`config.mk`:
```
export PLATFORM = asap7
export DESIGN_NAME = cache_ctrl_nway
export DESIGN_NICKNAME = d
export VERILOG_FILES = /design/src/rtl/cache_ctrl_nway_pkg.sv /design/src/rtl/cache_victim_sel.sv /design/src/rtl/cache_ctrl_nway.sv
export SDC_FILE = /design/constraint.sdc
export NUM_CORES = 1
export LEC_CHECK = 0
export BUFFER_PORTS_ARGS = -buffer_cell BUFx3_ASAP7_75t_R
export CORE_MARGIN = 1
export CORE_UTILIZATION = 23
export CORNER = TC
export DETAILED_ROUTE_END_ITERATION = 8
export SLEW_MARGIN = 20
export SYNTH_ARGS = -nofsm -noshare
export SYNTH_HDL_FRONTEND = slang
export SYNTH_SLANG_ARGS = --single-unit
```
`constraint.sdc`:
```
# times in ps, capacitances in fF
create_clock -name clk -period 340 [get_ports clk]
set_input_delay 51 -clock clk [delete_from_list [all_inputs] [get_ports clk]]
set_output_delay 51 -clock clk [all_outputs]
set_load 2 [all_outputs]
```
`src/rtl/cache_ctrl_nway_pkg.sv`:
```
// Shared definitions for the N-way cache control FSM: state encoding,
// write-policy constants and width helpers for way/beat indices.
package cache_defs;

    localparam logic [2:0] ST_IDLE   = 3'd0;
    localparam logic [2:0] ST_LOOKUP = 3'd1;
    localparam logic [2:0] ST_WHIT   = 3'd2;
    localparam logic [2:0] ST_WTHRU  = 3'd3;
    localparam logic [2:0] ST_EVICT  = 3'd4;
    localparam logic [2:0] ST_FILL   = 3'd5;
    localparam logic [2:0] ST_UPDATE = 3'd6;
    localparam logic [2:0] ST_ACK    = 3'd7;

    localparam int WB = 1;
    localparam int WT = 0;

    // Index widths never collapse to zero so single-way/single-beat builds still have a port.
    function automatic int calc_way_w(input int ways);
        return (ways <= 1) ? 1 : $clog2(ways);
    endfunction

    function automatic int calc_beat_w(input int line_words);
        return (line_words <= 1) ? 1 : $clog2(line_words);
    endfunction

endpackage

```
`src/rtl/cache_victim_sel.sv`:
```
// Replacement-way chooser: lowest-index invalid way, else the round-robin pointer.
module cache_victim_sel
    import cache_defs::*;
#(
    parameter int WAYS  = 4,
    parameter int WAY_W = 2
) (
    input  logic [WAYS-1:0]  valid_way,
    input  logic [WAY_W-1:0] rr,
    output logic [WAY_W-1:0] victim
);

    logic [WAYS-1:0] invalid;

    genvar gi;
    generate
        for (gi = 0; gi < WAYS; gi++) begin : g_inv
            assign invalid[gi] = ~valid_way[gi];
        end
    endgenerate

    // Scan high-to-low so the lowest invalid index is the last one written.
    always_comb begin
        victim = rr;
        for (int i = WAYS - 1; i >= 0; i--) begin
            if (invalid[i]) victim = WAY_W'(i);
        end
    end

endmodule

```
`src/rtl/cache_ctrl_nway.sv`:
```
// Control FSM for an N-way set-associative cache: lookup, write hit/through,
// dirty eviction, multi-beat fill and acknowledge.
module cache_ctrl_nway
    import cache_defs::*;
#(
    parameter int  WAYS       = 4,
    parameter int  LINE_WORDS = 4,
    parameter int  WRITE_BACK = WB,
    localparam int WAY_W      = calc_way_w(WAYS),
    localparam int BEAT_W     = calc_beat_w(LINE_WORDS)
) (
    input  logic              clk,
    input  logic              reset,
    input  logic              sys_rd,
    input  logic              sys_wr,
    input  logic [WAYS-1:0]   hit_way,
    input  logic [WAYS-1:0]   valid_way,
    input  logic [WAYS-1:0]   dirty_way,
    input  logic              ram_ack,
    output logic              ram_avalid,
    output logic              ram_wr,
    output logic              ram_evict,
    output logic [BEAT_W-1:0] beat,
    output logic [WAY_W-1:0]  way,
    output logic              wr_tag,
    output logic              wr,
    output logic              select_data,
    output logic              set_dirty,
    output logic              clr_dirty,
    output logic              sys_ack
);

    logic [2:0]        state_q, state_d;
    logic [BEAT_W-1:0] beat_q, beat_d;
    logic [WAY_W-1:0]  rr_q, rr_d;
    logic [WAY_W-1:0]  way_q, way_d;
    logic              wthru_first_q, wthru_first_d;
    logic [WAY_W-1:0]  victim, hit_idx, lookup_way;
    logic              any_hit, last_beat;

    cache_victim_sel #(
        .WAYS  (WAYS),
        .WAY_W (WAY_W)
    ) u_victim_sel (
        .valid_way (valid_way),
        .rr        (rr_q),
        .victim    (victim)
    );

    // Lowest set bit wins when the tag compare reports more than one hit.
    always_comb begin
        hit_idx = '0;
        for (int i = WAYS - 1; i >= 0; i--) begin
            if (hit_way[i]) hit_idx = WAY_W'(i);
        end
    end

    assign any_hit    = |hit_way;
    assign lookup_way = any_hit ? hit_idx : victim;
    assign last_beat  = (beat_q == BEAT_W'(LINE_WORDS - 1));

    always_comb begin
        state_d       = state_q;
        beat_d        = beat_q;
        rr_d          = rr_q;
        way_d         = way_q;
        wthru_first_d = 1'b0;
        case (state_q)
            ST_IDLE: begin
                if (sys_rd ^ sys_wr) state_d = ST_LOOKUP;
            end
            ST_LOOKUP: begin
                way_d = lookup_way;
                if (any_hit) begin
                    if (!sys_wr) begin
                        state_d = ST_ACK;
                    end else if (WRITE_BACK != 0) begin
                        state_d = ST_WHIT;
                    end else begin
                        state_d       = ST_WTHRU;
                        wthru_first_d = 1'b1;
                    end
                end else if ((WRITE_BACK != 0) && valid_way[victim] && dirty_way[victim]) begin
                    state_d = ST_EVICT;
                end else begin
                    state_d = ST_FILL;
                end
            end
            ST_WHIT:  state_d = ST_ACK;
            ST_WTHRU: begin
                if (ram_ack) state_d = ST_ACK;
            end
            ST_EVICT: begin
                if (ram_ack) begin
                    if (last_beat) begin
                        beat_d  = '0;
                        state_d = ST_FILL;
                    end else begin
                        beat_d = beat_q + BEAT_W'(1);
                    end
                end
            end
            ST_FILL: begin
                if (ram_ack) begin
                    if (last_beat) begin
                        beat_d  = '0;
                        state_d = ST_UPDATE;
                        rr_d    = (rr_q == WAY_W'(WAYS - 1)) ? '0 : rr_q + WAY_W'(1);
                    end else begin
                        beat_d = beat_q + BEAT_W'(1);
                    end
                end
            end
            ST_UPDATE: state_d = ST_LOOKUP;
            ST_ACK:    state_d = ST_IDLE;
            default:   state_d = ST_IDLE;
        endcase
    end

    always_ff @(posedge clk) begin
        if (reset) begin
            state_q       <= ST_IDLE;
            beat_q        <= '0;
            rr_q          <= '0;
            way_q         <= '0;
            wthru_first_q <= 1'b0;
        end else begin
            state_q       <= state_d;
            beat_q        <= beat_d;
            rr_q          <= rr_d;
            way_q         <= way_d;
            wthru_first_q <= wthru_first_d;
        end
    end

    // Moore decode; only `way` in LOOKUP and `wr` in FILL follow inputs directly.
    always_comb begin
        ram_avalid  = 1'b0;
        ram_wr      = 1'b0;
        ram_evict   = 1'b0;
        beat        = beat_q;
        way         = way_q;
        wr_tag      = 1'b0;
        wr          = 1'b0;
        select_data = 1'b0;
        set_dirty   = 1'b0;
        clr_dirty   = 1'b0;
        sys_ack     = 1'b0;
        case (state_q)
            ST_IDLE:   way = '0;
            ST_LOOKUP: way = lookup_way;
            ST_WHIT: begin
                wr        = 1'b1;
                set_dirty = 1'b1;
            end
            ST_WTHRU: begin
                wr         = wthru_first_q;
                ram_avalid = 1'b1;
                ram_wr     = 1'b1;
            end
            ST_EVICT: begin
                ram_avalid = 1'b1;
                ram_wr     = 1'b1;
                ram_evict  = 1'b1;
            end
            ST_FILL: begin
                ram_avalid  = 1'b1;
                select_data = 1'b1;
                wr          = ram_ack;
            end
            ST_UPDATE: begin
                wr_tag      = 1'b1;
                clr_dirty   = 1'b1;
                select_data = 1'b1;
            end
            ST_ACK:    sys_ack = 1'b1;
            default:   way = '0;
        endcase
    end

endmodule

```
Yosys cells after proc, flatten, opt, wreduce, memory -nomap -nowiden
Cells that the tools add are included.
{"block": "word_totals", "elab_cells": 67, "output_inout_bits": 13, "regBits": 9, "input_bits": 17}
{"block": "classes", "order_cmp": 1, "n_mux": 34, "eq_ne": 15, "n_addsub": 2, "n_reduce_logical": 10, "bitwise_logic": 1}
{"operator": "2-to-1 mux 3 bit", "count": 8}
{"operator": "case mux 3 bit (8 select lines)", "count": 1}
{"operator": "2-to-1 mux 2 bit", "count": 11}
{"operator": "equality test 3 bit, second input constant", "count": 4}
{"operator": "inequality test 2 bit, second input constant", "count": 6}
{"operator": "2-to-1 mux 1 bit", "count": 10}
{"operator": "equality test 3 x 2 -> 1 bit, second input constant", "count": 2}
{"operator": "AND reduction 6 bit", "count": 1}
{"operator": "OR reduction 2 bit", "count": 3}
{"operator": "adder 2 x 1 -> 2 bit, second input constant", "count": 2}
{"operator": "binary-select mux 1 bit (select 2 bit)", "count": 2}
{"operator": "equality test 2 bit, second input constant", "count": 2}
{"operator": "case mux 2 bit (2 select lines)", "count": 1}
{"operator": "OR reduction 4 bit", "count": 1}
{"operator": "equality test 3 x 1 -> 1 bit, second input constant", "count": 1}
{"operator": "logical NOT 3 bit", "count": 1}
{"operator": "less-than comparator 2 x 3 -> 1 bit, second input constant", "count": 1}
{"operator": "AND reduction 3 bit", "count": 1}
{"operator": "OR reduction 3 bit", "count": 1}
{"operator": "case mux 1 bit (2 select lines)", "count": 1}
{"operator": "AND reduction 2 bit", "count": 1}
{"operator": "logical AND 1 bit", "count": 1}
{"operator": "XOR 1 bit", "count": 1}

Longest topological paths before layout
Gate-level depths: netlist of the first run.
{"block": "depth", "depth_word": 10, "ltp_mapped": 6, "depth_no_buf": 5}

By module
From an unflattened synthesis of the first run, not the netlist that was laid out.
{"block": "hier_totals", "hier_cells": 96, "area_unflattened_um2": 10.570}
{"module": "cache_ctrl_nway", "cells_each": 90, "area_each_um2": 10.060, "seq_area_each_um2": 2.624, "instances": 1}
{"module": "cache_victim_sel", "cells_each": 6, "area_each_um2": 0.510, "seq_area_each_um2": 0.000, "instances": 1}

Worst setup path before layout of the first run
No wires, ideal clock.
{"block": "synth_path", "kind": "reg-to-output", "startpoint": "register rr_q[0]", "endpoint": "output port way[0]", "required_time_ps": 289.0, "setup_slack_ps": 96.1, "path_stages_with_launch": 6, "arrival_time_ps": 192.9, "n_path_buf": 0, "cell_sequence": "DFFHQNx1 -> NAND2x1 -> AO221x1 -> AOI21x1 -> OR4x1 -> OAI21x1"}
{"block": "synth_via", "elab_chain_cells": 6}
{"item": "start, declared", "line_no": "cache_ctrl_nway.sv:35", "text": "logic [WAY_W-1:0] rr_q, rr_d;"}
{"item": "start signal, assigned", "line_no": "cache_ctrl_nway.sv:130", "text": "rr_q <= rr_d;"}
{"item": "2-to-1 mux 2 bit (4 in a row)", "line_no": "cache_victim_sel.sv:26", "text": "if (invalid[i]) victim = WAY_W'(i);"}
{"item": "2-to-1 mux 2 bit", "line_no": "cache_ctrl_nway.sv:59", "text": "assign lookup_way = any_hit ? hit_idx : victim;"}
{"item": "case mux 2 bit (2 select lines)", "line_no": "cache_ctrl_nway.sv:149", "text": "case (state_q)"}
{"item": "end, declared", "line_no": "cache_ctrl_nway.sv:24", "text": "output logic [WAY_W-1:0] way,"}
Every way passes these cells.

Final worst setup path of the first run
Same ends and word-level chain as after synthesis.

==> metrics.yaml, run 1 <==
timing:
  hold_viol_final: 0
  finalCritPeriodShare_pct: 91.9
  final.setup_skew_ps: 2.30
  rsz0062_at_grt: "no"
  whs_ps: 27.9
  drv_slew: 0
  finalCriticalPeriod_ps: 313
  relSlewSlack_pct: 68.5
  worstMarginPinSlew_ps: 101
  fmax_ghz: 3.20
  setup_viol: 0
  fin_setup_tns_ps: 0
clock_network:
  ctsLongestPathBuffers: 2
  htree_num_levels: 1
  numCtsBuffers: 3
  cts.root.buffer_cell: "BUFx2"
  post-cts-setup-buffers: 0
  cts_hold_buf: 0
  clk_pin_slew_worst_paths_ps: 17
  clkLatencyLatePin_ps: 38
  cts_tree: "done"
  cts_resized: 0
  cts.sink_count: 9
drt:
  postRouteAntennaNets: 0
  drt-vias-per-instance: 5.30
  wl_m2_um: 73
  vias: 943
  wire_per_inst_um: 1.27
  drt_iter0_markers: 23
  drtPass1Iterations: 2
  maxUsedRoutingLayer: "M5"
  wl_m3_um: 113
  m4_length_um: 21
  routed_wl_um: 226
  drc: 0
critical_path:
  worstPathRequired_ps: 289
  start_kind: "flop"
  cp_max_fo: 4
  worstPathArrival_ps: 262
  path_class: "flop to output port"
  worst_setup_path_end_kind: "output port"
synth:
  seq_area_frac_synth_pct: 23.9
  synthXorXnorAreaFrac_pct: 5.85
  synth_compound_area_share_pct: 25.4
  netlist_area_um2: 11.0
  synth_comb_area_leader: "simple AND/OR/NAND/NOR gates"
  yosys.cell_types.count: 24
  netlist_instances: 98
  synth_simple_gate_area_share_pct: 34.7
  ys_ff_latch: 9
  synthesis.nets: 115
  synth_fa_ha_area_share_pct: 0
  ys.flop_type: "DFFHQNx1"
  synthArstFlopShare_pct: 0
  yosysWarnings: 1
  syn_area_per_cell_um2: 0.112
flow_run:
  max_cap_violations: 0
finish:
  drive_gt1_share_pct: 45.3
  area_delta_synth_final_pct: 36.7
  layout_common_cells: "BUFx3, INVx1, AND2x2, AND3x1, DFFHQNx1"
  antenna_cells: 0
  nNetsFinal: 146
  final_util_pct: 32.4
  layout_commonest_cell: "BUFx3"
placed_design:
  gp_congestion: 0.486
  dp_hpwl_um: 200
  numPortBuffers: 29
global_routing:
  grt_remaining_overflow: 0
  grt_first_pass_wirelength_um: 378
  grt_pass1_vias: 1019
  grt_max_degree: 11
  grt_usage_pct: 3.79
floorplan:
  die_area_um2: 79.3
  die_h_um: 8.90
  ioPinCount: 30
  initial_utilization_pct: 23.7
  rows: 25
  core_area_um2: 46.3
  die_w_um: 8.90
pwr:
  irDropWorstVdd_v: 0.00242
  power_density_mw_per_mm2: 13000
  leakage_nw: 13.6
worst_hold_path:
  min_path_type: "primary input to flop"
outcome:
  status: "finished, final reports clean"
logic make-up after synthesis:
kind of cell | after synthesis
buffers and inverters | 19
AO/OA/AOI/OAI | 25
XOR/XNOR | 4
AND/OR/NAND/NOR | 41
flip-flops | 9
cell usage after synthesis, types with 3 or more instances:
cell type	n	area share, %
AOI21x1	5	5.3
OAI21x1	4	4.3
AND2x2	9	7.2
OA21x2	3	2.8
INVx1	13	5.2
AND3x1	9	7.2
BUFx2	4	2.7
NAND2x1	6	4.8
DFFHQNx1	9	24
AO21x1	8	6.4
OR3x1	5	4.0
OR4x1	5	4.7
registers in the layout (all words and copies together), names as in the netlist:
register / flops
way_q: 2
beat: 2
rr_q: 2
state_q: 3
metal layers:
layer	track usage, %	up-vias
M1	-	397
M2	6.62	472
M3	8.04	51
M4	2.20	23
M5	1.59	0
M6	0	0
M7	0	-
power by group:
part           internal [mW]  switching (mW)  total (mW)
registers             0.0439          0.0142      0.0581
logic                 0.0604          0.0548       0.115
clock network         0.0119          0.0103      0.0221
through the flow:
| stage | power [mW] | setup WS (ps) | instance area [um2] | std cells |
|---|---|---|---|---|
| 2_1_floorplan | 0.148 | 96.1 | 11.0 | 98 |
| 3_3_place_gp | 0.175 | 72.5 | 14.7 | 174 |
| 3_5_place_dp | 0.175 | 70.6 | 14.7 | 174 |
| 4_1_cts | 0.197 | 25.5 | 15.0 | 178 |
| 5_1_grt | 0.204 | 17.4 | 15.0 | 178 |
| 6_report | 0.195 | 27.4 | 15.0 | 178 |
final cells by class:
cell class	instances	area (um2)
clock buffers	4	0.292
well taps	50	1.46
multi-input cells	70	7.23
fillers	222	31.3
repair buffers	31	2.71
flip-flops and latches	9	2.62
inverters	14	0.671
critical path, stage by stage (launching register included):
cell and delay [ps]:
DFFHQNx1 65, NAND2x1 33, AO221x1 35, AOI21x1 10
OR4x1 47, OAI21x1 11, BUFx3 21
final timing paths:
check                                from               endpoint  slack, ps  cells past startpoint
setup / recovery     rr_q[0]$_SDFFE_PP0P_                 way[0]         27                      6
hold / removal                      reset  way_q[0]$_SDFFE_PP0P_         28                      2
setup reg to reg  state_q[2]$_SDFFE_PP0P_   rr_q[1]$_SDFFE_PP0P_         89                      4
hold reg to reg     way_q[0]$_SDFFE_PP0P_  way_q[0]$_SDFFE_PP0P_         70                      2
Power figures use the tool's default switching activity.
==> run 2: changes to the inputs <==
--- a/config.mk
+++ b/config.mk
@@ -5,7 +5,7 @@
 export SDC_FILE = /design/constraint.sdc
 export NUM_CORES = 1
 export LEC_CHECK = 0
-export BUFFER_PORTS_ARGS = -buffer_cell BUFx3_ASAP7_75t_R
+export BUFFER_PORTS_ARGS = -buffer_cell BUFx4_ASAP7_75t_R
 export CORE_MARGIN = 1
 export CORE_UTILIZATION = 23
 export CORNER = TC
==> run 2 against run 1 <==
Global-route usage about the same. Via count up 0.32%. Combinational power is 6% higher. Clock-buffer cell count stayed put. Clock power rose by 3%. Utilization up 0.91 points.
==> metrics.yaml, run 2 (same netlist as run 1, synthesis figures left out) <==
outcome:
  status: "finished, final reports clean"
clock_network:
  ctsLongestPathBuffers: 2
  cts_resized: 0
  htree_num_levels: 1
  clkLatencyLatePin_ps: 38
  cts_tree: "done"
  cts.root.buffer_cell: "BUFx2"
  cts_hold_buf: 0
  clk_pin_slew_worst_paths_ps: 18
  post-cts-setup-buffers: 0
  numCtsBuffers: 3
  cts.sink_count: 9
global_routing:
  grt_usage_pct: 3.84
  grt_first_pass_wirelength_um: 389
  grt_pass1_vias: 1029
  grt_remaining_overflow: 0
  grt_max_degree: 15
placed_design:
  numPortBuffers: 29
  dp_hpwl_um: 204
  place_inst: 174
  gp_congestion: 0.479
  post-place-ws_ps: 60.8
floorplan:
  die_area_um2: 79.3
  core_area_um2: 46.3
  die_w_um: 8.90
  die_h_um: 8.90
  rows: 25
  initial_utilization_pct: 23.7
  ioPinCount: 30
critical_path:
  r2r_start: "state_q[2]$_SDFFE_PP0P_"
  regToRegSetupSlack_ps: 88
  rr_worst_depth: 4
  r2r_end: "rr_q[1]$_SDFFE_PP0P_"
  worstPathRequired_ps: 289
  path_class: "flop to output port"
  start_kind: "flop"
  worstPathArrival_ps: 268
  crit_path_start: "rr_q[0]$_SDFFE_PP0P_"
  worst_setup_path_end_kind: "output port"
  cp_max_fo: 4
pwr:
  power_density_mw_per_mm2: 12900
  p_total_uw: 199
  irDropWorstVdd_v: 0.00185
  leakage_nw: 14.2
timing:
  drv_slew: 0
  setup_viol: 0
  fin_setup_tns_ps: 0
  relSlewSlack_pct: 68.0
  fmax_ghz: 3.14
  final.setup_skew_ps: 1.95
  finalCriticalPeriod_ps: 319
  setup_ws_ps: 21.2
  worstMarginPinSlew_ps: 102
  hold_viol_final: 0
  rsz0062_at_grt: "no"
  finalCritPeriodShare_pct: 93.8
finish:
  drive_gt1_share_pct: 45.3
  instances_no_fill: 178
  largest_reg_flops: 3
  layout_commonest_cell: "BUFx4"
  nNetsFinal: 146
  final_util_pct: 33.3
  antenna_cells: 0
  layout_common_cells: "BUFx4, INVx1, AND2x2, AND3x1, DFFHQNx1"
  top_register: "state_q"
  area_delta_synth_final_pct: 40.6
drt:
  drc: 0
  postRouteAntennaNets: 0
  drt_iter0_markers: 35
  wire_per_inst_um: 1.30
  vias: 946
  drt-vias-per-instance: 5.31
  drtPass1Iterations: 2
  routed_wl_um: 232
flow_run:
  max_cap_violations: 0
worst_hold_path:
  min_path_type: "primary input to flop"
  hold_depth: 2
  min-delay-start: "reset"
  holdPathEnd: "way_q[0]$_SDFFE_PP0P_"
## run 2: cell count changes in the layout (fill, tap and decap cells not counted)
| cell | delta |
|---|---|
| BUFx3 | -29 |
| BUFx4 | +29 |
## run 2: area by class of cell
cell class              count  area [um2]
repair buffers             31        3.13
clock buffers               4       0.292
inverters                  14       0.671
fillers                   246        30.9
multi-input cells          70        7.23
well taps                  50        1.46
flip-flops and latches      9        2.62
## run 2: worst max-delay path, stage by stage (launching register included)
cell and delay (ps):
DFFHQNx1 65, NAND2x1 33, AO221x1 35, AOI21x1 10, OR4x1 47, OAI21x1 11
BUFx4 27
## run 2: report_power, final
group	total (mW)	switching, mW	internal, mW
clock network	0.0227	0.0108	0.0119
registers	0.0548	0.0110	0.0438
logic	0.122	0.0576	0.0640
## run 2: stage by stage
stage / cell area, um2 / hold WS [ps]
after detailed placement: 15.1 / 69.9
after global placement: 15.1 / 69.4
after floorplan: 11.0 / 45.7
after global routing: 15.4 / 31.0
after CTS: 15.4 / 31.9
final: 15.4 / 32.2
## run 2: how the worst max path moves through the flow
stage               endpoint
floorplan             way[0]
global placement      way[0]
detailed placement    way[0]
CTS                   way[0]
global route          way[0]
finish                way[0]
## run 2: layer usage
layer	vias to the layer above	global-route usage, %	routed length (um)
M1	397	-	-
M2	487	6.59	82
M3	39	8.20	116
M4	23	2.26	16
M5	0	1.65	17
M6	0	0	0
M7	-	0	0
==> run 3: changes to the inputs <==
--- a/config.mk
+++ b/config.mk
@@ -10,6 +10,7 @@
 export CORE_UTILIZATION = 23
 export CORNER = TC
 export DETAILED_ROUTE_END_ITERATION = 8
+export PLACE_DENSITY = 0.53
 export SLEW_MARGIN = 20
 export SYNTH_ARGS = -nofsm -noshare
 export SYNTH_HDL_FRONTEND = slang
==> run 3 against run 2 <==
Utilization stayed put. Non-clock buffer count unchanged. Clock-buffer cell count is the same. Final cell count unchanged. Power barely moved. Critical path depth stayed put. Hold slack better by 0.12 ps. Clock skew is essentially flat. Sequential power is 9.1% higher.
==> metrics.yaml, run 3 (same netlist as run 1, synthesis figures left out) <==
outcome:
  status: "finished, final reports clean"
finish:
  nNetsFinal: 146
  area_delta_synth_final_pct: 40.6
  antenna_cells: 0
  drive_gt1_share_pct: 45.3
  final_area_um2: 15.4
  layout_common_cells: "BUFx4, INVx1, AND2x2, AND3x1, DFFHQNx1"
  top_register: "state_q"
  layout_commonest_cell: "BUFx4"
  final_util_pct: 33.3
  largest_reg_flops: 3
global_routing:
  grt_usage_pct: 4.04
  grt_max_degree: 14
  grt_pass1_vias: 1011
  grt_remaining_overflow: 0
  grt_first_pass_wirelength_um: 407
timing:
  drv_slew: 0
  fin_setup_tns_ps: 0
  relSlewSlack_pct: 67.6
  whs_ps: 32.3
  worstMarginPinSlew_ps: 104
  fmax_ghz: 3.13
  hold_viol_final: 0
  rsz0062_at_grt: "no"
  finalCriticalPeriod_ps: 320
  finalCritPeriodShare_pct: 94.1
  final.setup_skew_ps: 1.99
  setup_viol: 0
clock_network:
  htree_num_levels: 1
  cts_hold_buf: 0
  clk_pin_slew_worst_paths_ps: 17
  ctsLongestPathBuffers: 2
  cts.sink_count: 9
  clkLatencyLatePin_ps: 38
  numCtsBuffers: 3
  cts_tree: "done"
  cts.root.buffer_cell: "BUFx2"
  cts_resized: 0
  post-cts-setup-buffers: 0
drt:
  vias: 941
  drt_iter0_markers: 28
  wire_per_inst_um: 1.33
  wl_m2_um: 88
  m4_length_um: 15
  wl_m3_um: 113
  routed_wl_um: 237
  drt-vias-per-instance: 5.29
  postRouteAntennaNets: 0
  drtPass1Iterations: 2
  drc: 0
worst_hold_path:
  min_path_type: "primary input to flop"
critical_path:
  slowest_delay_ps: 65
  crit_path_cell_trace: "NAND2x1 > AO221x1 > AOI21x1 > OR4x1 > OAI21x1 > BUFx4"
  regToRegSetupSlack_ps: 86
  worst_setup_path_end_kind: "output port"
  cp_max_fo: 4
  worstPathArrival_ps: 269
  worstPathRequired_ps: 289
  critPathSlowestCell: "DFFHQNx1"
  start_kind: "flop"
  path_class: "flop to output port"
pwr:
  leakage_nw: 14.2
  power_density_mw_per_mm2: 12900
  irDropWorstVdd_v: 0.00237
  p_total_uw: 199
placed_design:
  gp_congestion: 0.481
  dpl_cell_area_um2: 15.1
  dp_hpwl_um: 205
  numPortBuffers: 29
floorplan:
  core_area_um2: 46.3
  die_h_um: 8.90
  ioPinCount: 30
  die_area_um2: 79.3
  initial_utilization_pct: 23.7
  rows: 25
  die_w_um: 8.90
flow_run:
  max_cap_violations: 0
[run 3: per-layer routing]
layer  global-route usage [%]  vias up  share of wire [%]
M7                          0        -                  0
M6                          0        0                  0
M5                       1.81        0                8.0
M4                       1.99       24                6.3
M3                       7.96       44                 48
M2                       7.98      476                 37
M1                          -      397                  -
[run 3: final timing paths]
| path | cells after the start | endpoint | from |
|---|---|---|---|
| setup / recovery | 6 | way[0] | rr_q[0]$_SDFFE_PP0P_ |
| hold / removal | 2 | way_q[0]$_SDFFE_PP0P_ | reset |
| setup reg to reg | 4 | rr_q[1]$_SDFFE_PP0P_ | state_q[2]$_SDFFE_PP0P_ |
| hold reg to reg | 2 | way_q[0]$_SDFFE_PP0P_ | way_q[0]$_SDFFE_PP0P_ |
[run 3: area by class of cell]
class	instances	area, um2
clock buffer	4	0.292
inverter	14	0.671
sequential	9	2.62
fill	247	30.9
multi-input combinational	70	7.23
timing repair buffer	31	3.13
tap	50	1.46
[run 3: critical path, delay by kind of cell, from the launching register on]
family | cells | cell delay (ps)
AND/OR/NAND/NOR | 2 | 80
AO/OA/AOI/OAI | 3 | 57
buffers and inverters | 1 | 27
flip-flops | 1 | 65
[run 3: metrics by stage]
stage	cells	worst slack, ps
detailed placement	174	60.3
finish	178	20.0
CTS	178	18.2
floorplan	98	96.1
global placement	174	61.6
global route	178	9.81
[run 3: power breakdown]
part	switching, mW	leakage (nW)	total, mW	internal (mW)
clock network	0.0106	0.273	0.0225	0.0119
logic	0.0528	12.0	0.117	0.0641
registers	0.0159	2.00	0.0598	0.0439
total	0.0792	14.2	0.199	0.120
